### config.mk
export PLATFORM = ihp-sg13g2
export DESIGN_NAME = mp_out
export DESIGN_NICKNAME = d
export VERILOG_FILES = /design/src/rtl/mp_out.sv
export SDC_FILE = /design/constraint.sdc
export NUM_CORES = 1
export LEC_CHECK = 0
export BUFFER_PORTS_ARGS = -buffer_cell sg13g2_buf_2
export CAP_MARGIN = 25
export CORE_ASPECT_RATIO = 0.8
export CORE_MARGIN = 20
export CORE_UTILIZATION = 61
export DETAILED_ROUTE_END_ITERATION = 7
export GPL_TIMING_DRIVEN = 0
export MAX_ROUTING_LAYER = Metal4
export PLACE_DENSITY = 0.83
export RECOVER_POWER = 50
export SETUP_SLACK_MARGIN = 0.5
export SYNTH_ARGS = -nofsm -noshare
export SYNTH_HDL_FRONTEND = slang
export SYNTH_SLANG_ARGS = --single-unit
### constraint.sdc
create_clock -name clk -period 1.2 [get_ports clk]
set_input_delay 0.12 -clock clk [delete_from_list [all_inputs] [get_ports clk]]
set_output_delay 0.12 -clock clk [all_outputs]
set_load 0.02 [all_outputs]
### src/rtl/mp_out.sv
// MP_out: collects four ciphertext words into a 128-bit frame and
// streams it out MSB-first as 16 bytes through a UART handshake.
module mp_out #(
    parameter int DATA_WIDTH = 32
) (
    input  logic                  clk,
    input  logic                  rst,
    input  logic [DATA_WIDTH-1:0] MP_cipher_in,
    input  logic                  MP_dv_in,
    input  logic                  TX_done_in,
    output logic [7:0]            uart_byte_out,
    output logic                  TX_DV_out,
    output logic                  MP_busy_out,
    output logic                  MP_done_out,
    output logic                  MP_overrun_out
);

    typedef enum logic [2:0] {
        IDLE,
        LOAD,
        SEND,
        WAIT,
        DONE
    } state_t;

    state_t       state;
    state_t       state_nxt;
    logic [127:0] buffer;
    logic [1:0]   wcnt;
    logic [3:0]   k;
    logic [7:0]   byte_q;
    logic [7:0]   cur_byte;
    logic         accept;
    logic         in_tx;

    assign accept = MP_dv_in && (state == IDLE || state == LOAD);
    assign in_tx  = (state == SEND) || (state == WAIT) || (state == DONE);

    // Select byte k of the frame, byte 0 being the top of the buffer
    always_comb begin
        cur_byte = 8'h00;
        for (int i = 0; i < 16; i++) begin
            if (k == i[3:0]) begin
                cur_byte = buffer[127-8*i -: 8];
            end
        end
    end

    // State register
    always_ff @(posedge clk) begin
        if (rst) begin
            state <= IDLE;
        end else begin
            state <= state_nxt;
        end
    end

    // Next-state logic
    always_comb begin
        state_nxt = state;
        case (state)
            IDLE: begin
                if (MP_dv_in) begin
                    state_nxt = LOAD;
                end
            end
            LOAD: begin
                if (MP_dv_in && wcnt == 2'd3) begin
                    state_nxt = SEND;
                end
            end
            SEND: state_nxt = WAIT;
            WAIT: begin
                if (TX_done_in) begin
                    state_nxt = (k == 4'd15) ? DONE : SEND;
                end
            end
            DONE: state_nxt = IDLE;
            default: state_nxt = IDLE;
        endcase
    end

    // Frame buffer, word counter, byte index and held output byte
    always_ff @(posedge clk) begin
        if (rst) begin
            buffer <= '0;
            wcnt   <= '0;
            k      <= '0;
            byte_q <= '0;
        end else begin
            if (accept) begin
                buffer <= {buffer[127-DATA_WIDTH:0], MP_cipher_in};
                wcnt   <= wcnt + 2'd1;
            end
            if (state == SEND) begin
                byte_q <= cur_byte;
            end
            if (state == WAIT && TX_done_in && k != 4'd15) begin
                k <= k + 4'd1;
            end
            if (state == DONE) begin
                wcnt <= '0;
                k    <= '0;
            end
        end
    end

    // Moore outputs; the byte bus keeps its last value outside SEND
    always_comb begin
        TX_DV_out      = (state == SEND);
        uart_byte_out  = (state == SEND) ? cur_byte : byte_q;
        MP_busy_out    = (state != IDLE);
        MP_done_out    = (state == DONE);
        MP_overrun_out = MP_dv_in && in_tx && !rst;
    end

endmodule

### ihp-sg13g2_excerpts/config.mk
# Some lines of ihp-sg13g2/config.mk
# A value set with ?= is a default, which the design's own settings replace.
export DONT_USE_CELLS += \
sg13g2_lgcp_1 \
sg13g2_sighold \
sg13g2_slgcp_1 \
sg13g2_dfrbp_2
export CORE_MARGIN ?= 17.5
export PLACE_DENSITY ?= 0.65
export MIN_ROUTING_LAYER    ?= Metal2
export MAX_ROUTING_LAYER    ?= Metal5
### ihp-sg13g2_excerpts/tech.lef
# Some lines of ihp-sg13g2/lef/sg13g2_tech.lef
LAYER Metal1
  TYPE ROUTING ;
  DIRECTION HORIZONTAL ;
  PITCH 0.42 ;
  WIDTH 0.16 ;
END Metal1
LAYER Metal2
  TYPE ROUTING ;
  DIRECTION VERTICAL ;
  PITCH 0.48 ;
  WIDTH 0.20 ;
END Metal2
LAYER Metal3
  TYPE ROUTING ;
  DIRECTION HORIZONTAL ;
  PITCH 0.42 ;
  WIDTH 0.20 ;
END Metal3
LAYER Metal4
  TYPE ROUTING ;
  DIRECTION VERTICAL ;
  PITCH 0.48 ;
  WIDTH 0.20 ;
END Metal4
LAYER Metal5
  TYPE ROUTING ;
  DIRECTION HORIZONTAL ;
  PITCH 0.42 ;
  WIDTH 0.20 ;
END Metal5
# Some lines of ihp-sg13g2/lef/sg13g2_stdcell.lef
SITE CoreSite
  CLASS CORE ;
  SIZE 0.48 BY 3.78 ;
END CoreSite
### ihp-sg13g2_excerpts/setRC.tcl
# Some lines of ihp-sg13g2/setRC.tcl
# Resistance in kohm and capacitance in pF, per um of wire. Final timing uses extracted values instead.
set_layer_rc -layer Metal2 -resistance 2.53519E-03 -capacitance 1.69121E-04
set_layer_rc -layer Metal3 -resistance 1.54329E-03 -capacitance 1.82832E-04
set_layer_rc -layer Metal4 -resistance 6.31424E-04 -capacitance 1.66454E-04
set_layer_rc -layer Metal5 -resistance 6.84051E-04 -capacitance 8.57431E-05
set_wire_rc -signal -resistance 2.07259E-03 -capacitance 1.73072E-04
set_wire_rc -clock -resistance 2.48603E-03 -capacitance 1.44812E-04
### ihp-sg13g2_excerpts/cells.lib
/* Parts of the Liberty data used for synthesis and timing (excerpt, values as in the source).
   Cells: for some kinds of gate, the type with the most total area after synthesis of run 1. It
   also covers part of the worst setup path after synthesis of run 1. Delay tables are given for
   some arcs of that path, cut to the rows and columns near its slews and loads. Of an arc's
   conditions, only those that set its delay on the path are kept. Other cells, attributes and
   tables are omitted. */
/* ihp-sg13g2/lib/sg13g2_stdcell_typ_1p20V_25C.lib */
library (sg13g2_stdcell_typ_1p20V_25C) {
  delay_model : table_lookup;
  capacitive_load_unit (1,pf);
  leakage_power_unit : "1pW";
  time_unit : "1ns";
  voltage_unit : "1V";
  input_threshold_pct_fall : 50;
  input_threshold_pct_rise : 50;
  nom_temperature : 25;
  nom_voltage : 1.2;
  output_threshold_pct_fall : 50;
  output_threshold_pct_rise : 50;
  slew_lower_threshold_pct_fall : 20;
  slew_lower_threshold_pct_rise : 20;
  slew_upper_threshold_pct_fall : 80;
  slew_upper_threshold_pct_rise : 80;
  operating_conditions (sg13g2_stdcell_typ_1p20V_25C) {
    process : 1;
    temperature : 25;
    voltage : 1.2;
  }
  lu_table_template (TIMING_DELAY_7x7ds1) {
    variable_1 : input_net_transition;
    variable_2 : total_output_net_capacitance;
  }
  cell (sg13g2_a21oi_1) {
    area : 9.072;
    cell_leakage_power : 114.477;
    pin (Y) {
      direction : "output";
      function : "!((A1*A2)+B1)";
      timing () {
        related_pin : "A2";
        timing_sense : negative_unate;
        timing_type : combinational;
        cell_fall (TIMING_DELAY_7x7ds1) {
          index_1 ("0.0966, 0.174");
          index_2 ("0.001, 0.0234");
          values ( \
            "0.0725252, 0.175583", \
            "0.0914559, 0.207923" \
          );
        }
      }
    }
    pin (A1) {
      direction : "input";
      capacitance : 0.00301392;
      rise_capacitance : 0.00298592;
      fall_capacitance : 0.00304192;
    }
    pin (A2) {
      direction : "input";
      capacitance : 0.00304949;
      rise_capacitance : 0.00309582;
      fall_capacitance : 0.00300316;
    }
    pin (B1) {
      direction : "input";
      capacitance : 0.00287829;
      rise_capacitance : 0.0029488;
      fall_capacitance : 0.00280779;
    }
  }
  cell (sg13g2_buf_8) {
    area : 23.5872;
    cell_leakage_power : 692.69;
    pin (X) {
      direction : "output";
      function : "A";
      timing () {
        related_pin : "A";
        timing_sense : positive_unate;
        timing_type : combinational;
        cell_rise (TIMING_DELAY_7x7ds1) {
          index_1 ("0.0186, 0.0966, 0.174");
          index_2 ("0.001, 0.1872, 0.312");
          values ( \
            "0.0558704, 0.128711, 0.172578", \
            "0.0936785, 0.167695, 0.211413", \
            "0.118276, 0.194256, 0.23788" \
          );
        }
      }
    }
    pin (A) {
      direction : "input";
      capacitance : 0.00856578;
      rise_capacitance : 0.00870885;
      fall_capacitance : 0.00842272;
    }
  }
  cell (sg13g2_dfrbpq_1) {
    area : 48.9888;
    cell_leakage_power : 510.516;
    pin (Q) {
      direction : "output";
      function : "IQ";
      timing () {
        related_pin : "CLK";
        timing_sense : non_unate;
        timing_type : rising_edge;
        cell_rise (TIMING_DELAY_7x7ds1) {
          index_1 ("0.0186, 0.0966");
          index_2 ("0.001, 0.0234, 0.039");
          values ( \
            "0.156312, 0.221556, 0.264872", \
            "0.193883, 0.259702, 0.303134" \
          );
        }
      }
    }
    pin (CLK) {
      direction : "input";
      capacitance : 0.00276968;
      rise_capacitance : 0.00296935;
      fall_capacitance : 0.00253673;
    }
    pin (D) {
      direction : "input";
      capacitance : 0.00141962;
      rise_capacitance : 0.00140953;
      fall_capacitance : 0.00142972;
    }
    pin (RESET_B) {
      direction : "input";
      capacitance : 0.00508666;
      rise_capacitance : 0.00509659;
      fall_capacitance : 0.00507838;
    }
    ff (IQ,IQN) {
      clear : "RESET_B'";
      clocked_on : "CLK";
      next_state : "D";
    }
  }
  cell (sg13g2_mux2_1) {
    area : 18.144;
    pin (X) {
      direction : "output";
      function : "(!S*A0)+(S*A1)";
      timing () {
        related_pin : "S";
        timing_sense : negative_unate;
        timing_type : combinational;
        when : "(A0 * !A1)";
        cell_fall (TIMING_DELAY_7x7ds1) {
          index_1 ("0.0186, 0.0966");
          index_2 ("0.001, 0.0234");
          values ( \
            "0.138607, 0.204684", \
            "0.171992, 0.237997" \
          );
        }
      }
    }
    pin (A0) {
      direction : "input";
      capacitance : 0.00278055;
      rise_capacitance : 0.00282301;
      fall_capacitance : 0.00273808;
    }
    pin (A1) {
      direction : "input";
      capacitance : 0.00288461;
      rise_capacitance : 0.0029269;
      fall_capacitance : 0.00284232;
    }
    pin (S) {
      direction : "input";
      capacitance : 0.00505031;
      rise_capacitance : 0.00509659;
      fall_capacitance : 0.00500403;
    }
  }
  cell (sg13g2_nand2_1) {
    area : 7.2576;
    cell_leakage_power : 81.2456;
    pin (Y) {
      direction : "output";
      function : "!(A*B)";
      timing () {
        related_pin : "B";
        timing_sense : negative_unate;
        timing_type : combinational;
        cell_rise (TIMING_DELAY_7x7ds1) {
          index_1 ("0.0186, 0.0966, 0.174");
          index_2 ("0.001, 0.0234");
          values ( \
            "0.0264791, 0.090237", \
            "0.0522366, 0.133473", \
            "0.0659379, 0.1681" \
          );
        }
      }
    }
    pin (A) {
      direction : "input";
      capacitance : 0.00288593;
      rise_capacitance : 0.00292764;
      fall_capacitance : 0.00284422;
    }
    pin (B) {
      direction : "input";
      capacitance : 0.00297812;
      rise_capacitance : 0.00309603;
      fall_capacitance : 0.0028602;
    }
  }
}
## The excerpt's cells in the synthesized netlist of run 1

Instances and area:

| cell | count | area of all instances (um^2) |
|---|---|---|
| dfrbpq_1 | 145 | 7,103.4 |
| nand2_1 | 275 | 1,995.8 |
| a21oi_1 | 150 | 1,360.8 |
| buf_8 | 20 | 471.7 |
| mux2_1 | 23 | 417.3 |
| types not in the excerpt (31) | 254 | 2,642.9 |
| all cells | 867 | 13,992.0 |

## Slew, load and delay along the worst setup path after synthesis of run 1

OpenSTA, ideal clock, no wires.

- Kind: register to output
- Clock arrival at the launching flip-flop: 0.0000 ns

Arcs:

| cell | timing arc | transitions | input slew (ns) | output load (pF) | arc delay (ns) | output arrival (ns) |
|---|---|---|---|---|---|---|
| dfrbpq_1 | CLK->Q | rise->rise | 0.0000 | 0.0087 | 0.1698 | 0.1698 |
| buf_8 | A->X | rise->rise | 0.0467 | 0.0287 | 0.0804 | 0.2502 |
| buf_8 | A->X | rise->rise | 0.0290 | 0.0391 | 0.0758 | 0.3260 |
| mux2_1 | S->X | rise->fall | 0.0332 | 0.0029 | 0.1503 | 0.4763 |
| nand2_1 | B->Y | fall->rise | 0.0352 | 0.0031 | 0.0383 | 0.5146 |
| nand3_1 | C->Y | rise->fall | 0.0293 | 0.0057 | 0.0895 | 0.6041 |
| nor4_2 | B->Y | fall->rise | 0.0906 | 0.0062 | 0.1611 | 0.7652 |
| a21oi_1 | A2->Y | rise->fall | 0.1168 | 0.0200 | 0.1678 | 0.9330 |

- Arrival time: 0.9330 ns
- Required time: 1.0800 ns
- Path slack: 0.1470 ns

==> results of run 1 <==
timing repair:
| action | in CTS |
|---|---|
| resized for setup | 311 |
| endpoints found under the setup margin | 157 |
| pin swaps | 58 |
| hold endpoints to repair | 32 |
| hold buffers | 32 |
| setup buffers | 54 |
stage by stage:
stage | hold WS, ns | std cells | utilization
floorplan | 0.223 | 1011 | -
global placement | 0.284 | 1057 | 0.732
detailed placement | 0.287 | 1119 | 0.752
CTS | 0.00512 | 1269 | 0.974
cells in the mapped netlist, types with 7 or more instances:
cell | count | area, µm²
nand3b_1 | 12 | 152
or2_1 | 7 | 63.5
buf_1 | 17 | 123
nor2b_1 | 13 | 118
a21oi_1 | 150 | 1360
a22oi_1 | 17 | 184
nand4_1 | 7 | 76.2
o21ai_1 | 12 | 109
nand2b_1 | 8 | 72.6
buf_4 | 7 | 102
nand3_1 | 29 | 263
nor2_1 | 24 | 174
a221oi_1 | 7 | 102
buf_8 | 20 | 472
mux2_1 | 23 | 417
a21o_1 | 7 | 88.9
nor3_1 | 12 | 109
nand2_1 | 275 | 2000
dfrbpq_1 | 145 | 7100
and2_1 | 9 | 81.6
buf_2 | 27 | 245
kinds of logic after synthesis:
family	after synthesis	synth area share
simple gates	420	0.247
compound gates	193	0.132
flops	145	0.508
buf+inv	78	0.0729
mux	25	0.0353
xor+xnor	5	0.00519
other cells	1	0.000519
==> out/qor.csv, run 1 <==
metric,value,unit
root_buffer,buf_8,
netlist_area,14000,µm²
grt_max_degree,17,
numPortBuffers,46,
die_h,175,µm
dp_hpwl,27500,µm
postSynthAreaPerCell,16.1,µm²
endpoint_type,output port,
clock_sinks,145,
synthFlopType,dfrbpq_1,
status,did not finish,
stop_stage,global routing (5_1_grt),
yosysSeqAreaShare,0.508,
pre_cts_ws,-0.735,ns
num_rows,35,
synthCells,867,
synth.ff_latch_count,145,
gp_congestion,0.772,
postGrtWorstEndpoint,uart_byte_out[4],
yosysWarnings,1,
ys_types,36,
cts_buffers,49,
htree_num_levels,5,
io_pins,48,
dpl_cell_area,16800,µm²
start_util,0.626,
tool.error,"[ERROR DPL-0038] Utilization greater than 100%, impossible to legalize",
die_w,209,µm
clockBufferDepth,3,
==> inputs of run 2 (changes only) <==
==> config.mk (replaced) <==
export PLATFORM = ihp-sg13g2
export DESIGN_NAME = mp_out
export DESIGN_NICKNAME = d
export VERILOG_FILES = /design/src/rtl/mp_out.sv
export SDC_FILE = /design/constraint.sdc
export NUM_CORES = 1
export LEC_CHECK = 0
export BUFFER_PORTS_ARGS = -buffer_cell sg13g2_buf_2
export CAP_MARGIN = 25
export CORE_MARGIN = 20
export CORE_UTILIZATION = 40
export DETAILED_ROUTE_END_ITERATION = 7
export GPL_TIMING_DRIVEN = 0
export PLACE_DENSITY_LB_ADDON = 0.15
export RECOVER_POWER = 50
export SYNTH_ARGS = -nofsm -noshare
export SYNTH_HDL_FRONTEND = slang
export SYNTH_SLANG_ARGS = --single-unit
==> run 2 against run 1 <==
The flow now finishes, with violations (fanout limit, setup timing). Area after synthesis unchanged. Synthesized cell count unchanged.
==> out/qor.csv, run 2 <==
metric,value,unit
status,"complete, but fails checks",
violations,"fanout limit, setup timing",
largest_reg_flops,128,
crit_buf_inv,6,
crit_path_end_kind,output pin,
ant_nets,0,
ys_types,36,
yosysTopAreaCell,dfrbpq_1,
first_iter_violations,546,
die-area,51500,µm²
p_leak,1.06,µW
diodes,0,
avgRoutedWirePerCell,30.4,µm
dp_hpwl,28900,µm
die_h,227,µm
synthFlopType,dfrbpq_1,
setup_viol,108,
grt_util_all_layers,0.0977,
cts_buffers,49,
vias_per_cell,5.91,
numPortBuffers,46,
drv_slew,0,
grt_pass1_vias,7379,
critPathArrivalTime,1.61,ns
root_buffer,buf_8,
num_rows,48,
tns,-12.74,ns
rsz0062_at_grt,true,
die_w,227,µm
gp_congestion,0.531,
path_max_fanout,8,
maxCapViolCount,0,
io_pins,48,
final_net_count,1269,
cts.clk_slew.worst_paths,0.03,ns
worst_slack,-0.528,ns
p_total,13100,µW
worst-slew-pin-transition,0.297,ns
layout_common_cells,"266 x nand2_1, 145 x tiehi, 142 x a21oi_1",
peakVddDrop,0.0124,V
insertion_delay,0.37,ns
cts_tree,built,
period_minus_slack,1.73,ns
cp_cell_sequence,buf_8 > buf_8 > buf_16 > buf_8 > buf_8 > nand3_1 > nand4_1 > nor4_2 > nor2_1 > buf_2,
instances_no_fill,1246,
critPathSlowestCell,nor4_2,
slowest_delay,0.26,ns
tap_cells,0,
first_pass_iters,5,
critPathMostFrequentCell,buf_8,
synthCells,867,
yosysWarnings,1,
remaining_drc_errors,0,
synth.area.top_cells,"dfrbpq_1 51%, nand2_1 14%, a21oi_1 9.7%",
numPlacedInstances,1119,
pre_cts_ws,-0.703,ns
reg_top3,"buffer: 128 flops, byte_q: 8 flops, k: 4 flops",
vias,7368,
drv_fanout,1,
drive_gt1_frac,0.194,
antenna_found_initial,0,
core-area,33900,µm²
max_flop_register,buffer,
clockBufferDepth,3,
fin_crit_sh,1.44,
postSynthAreaPerCell,16.1,µm²
clock_sinks,145,
p_per_area,684,nW/µm²
criticalPathCategory,reg -> out,
grt_max_degree,17,
grt_overflow,0,
start_util,0.413,
ys_top_cells_by_count,"275 x nand2_1, 150 x a21oi_1, 145 x dfrbpq_1, 29 x nand3_1, 27 x buf_2",
htree_num_levels,5,
mostFrequentLayoutCell,nand2_1,
fill_cells,1845,
area_growth,37.0,%
min_path_type,in -> reg,
synth.ff_latch_count,145,
fmax,579,MHz
critPathLaunchType,flop,
hold_viol,0,
path_delay_family,simple AND/OR/NAND/NOR gates,
synth_top_area_share,0.508,
yosysSeqAreaShare,0.508,
routed_wl,37900,µm
fin_worst_skew,0.00463,ns
netlist_area,14000,µm²
synth.most_common_cell,nand2_1,
cp_data_required_time,1.08,ns
grt_pass1_wl,54900,µm
slew_headroom,0.882,
## run 2: worst register-to-register path, delay by kind of cell (launching register included)
| kind | cells | stage delay, ns |
|---|---|---|
| simple gates | 4 | 0.48 |
| flops | 1 | 0.18 |
| buf+inv | 7 | 0.60 |
## run 2: final cells by class
class	instances	area [µm²]	share of cell area
buffer	71	1070	0.0560
clock buffer	49	1500	0.0784
clock inverter	15	81.6	0.00426
inverter	6	39.9	0.00208
multi-input combinational	643	5970	0.311
sequential	145	7110	0.371
tie	145	1050	0.0549
timing repair buffer	172	2340	0.122
## run 2: path summary, 6_finish.rpt
| kind | slack, ns | startpoint | depth (start not counted) | end |
|---|---|---|---|---|
| hold reg to reg | 0.30 | buffer[104] | 2 | buffer[104] |
| setup reg to reg | -0.19 | k[2] | 11 | byte_q[5] |
| hold / removal | 0.05 | rst | 3 | byte_q[2] |
| setup / recovery | -0.53 | k[2] | 10 | uart_byte_out[5] |
## run 2: what timing repair did
action	in CTS	in global routing
setup buffers	14	16
resized for setup	122	41
cloned	0	0
endpoints found under the hold margin	35	0
hold buffers	34	0
setup endpoints to repair	149	111
pin swaps	25	19
## run 2: cells by family after synthesis
family          count (synthesis)  synth area share
simple gates                  420             0.247
compound gates                193             0.132
flops                         145             0.508
buf+inv                        78            0.0729
mux                            25            0.0353
xor+xnor                        5           0.00519
other cells                     1          0.000519
## run 2: power breakdown
part | switching, µW | internal (µW) | total, µW
clock | 1760 | 3990 | 5740
combinational | 337 | 263 | 599
sequential | 86.8 | 6690 | 6780
## run 2: per-stage QoR
step           hold WS [ns]  area [µm²]   util
6_report             0.0494       19200  0.566
5_1_grt              0.0483       19200  0.566
4_1_cts              0.0305       18900  0.558
3_5_place_dp          0.290       15900  0.469
3_3_place_gp          0.286       15500  0.456
2_1_floorplan         0.226       15000      -
## run 2: routing by layer
metal / track usage / vias to the layer above / wire (µm)
Metal3: 0.162 / 310 / 17400
Metal2: 0.227 / 3393 / 17700
Metal5: 0 / - / 138
Metal1: - / 3653 / -
Metal4: 0.00951 / 12 / 2620
Note: power is estimated with default switching activity, not from simulation.
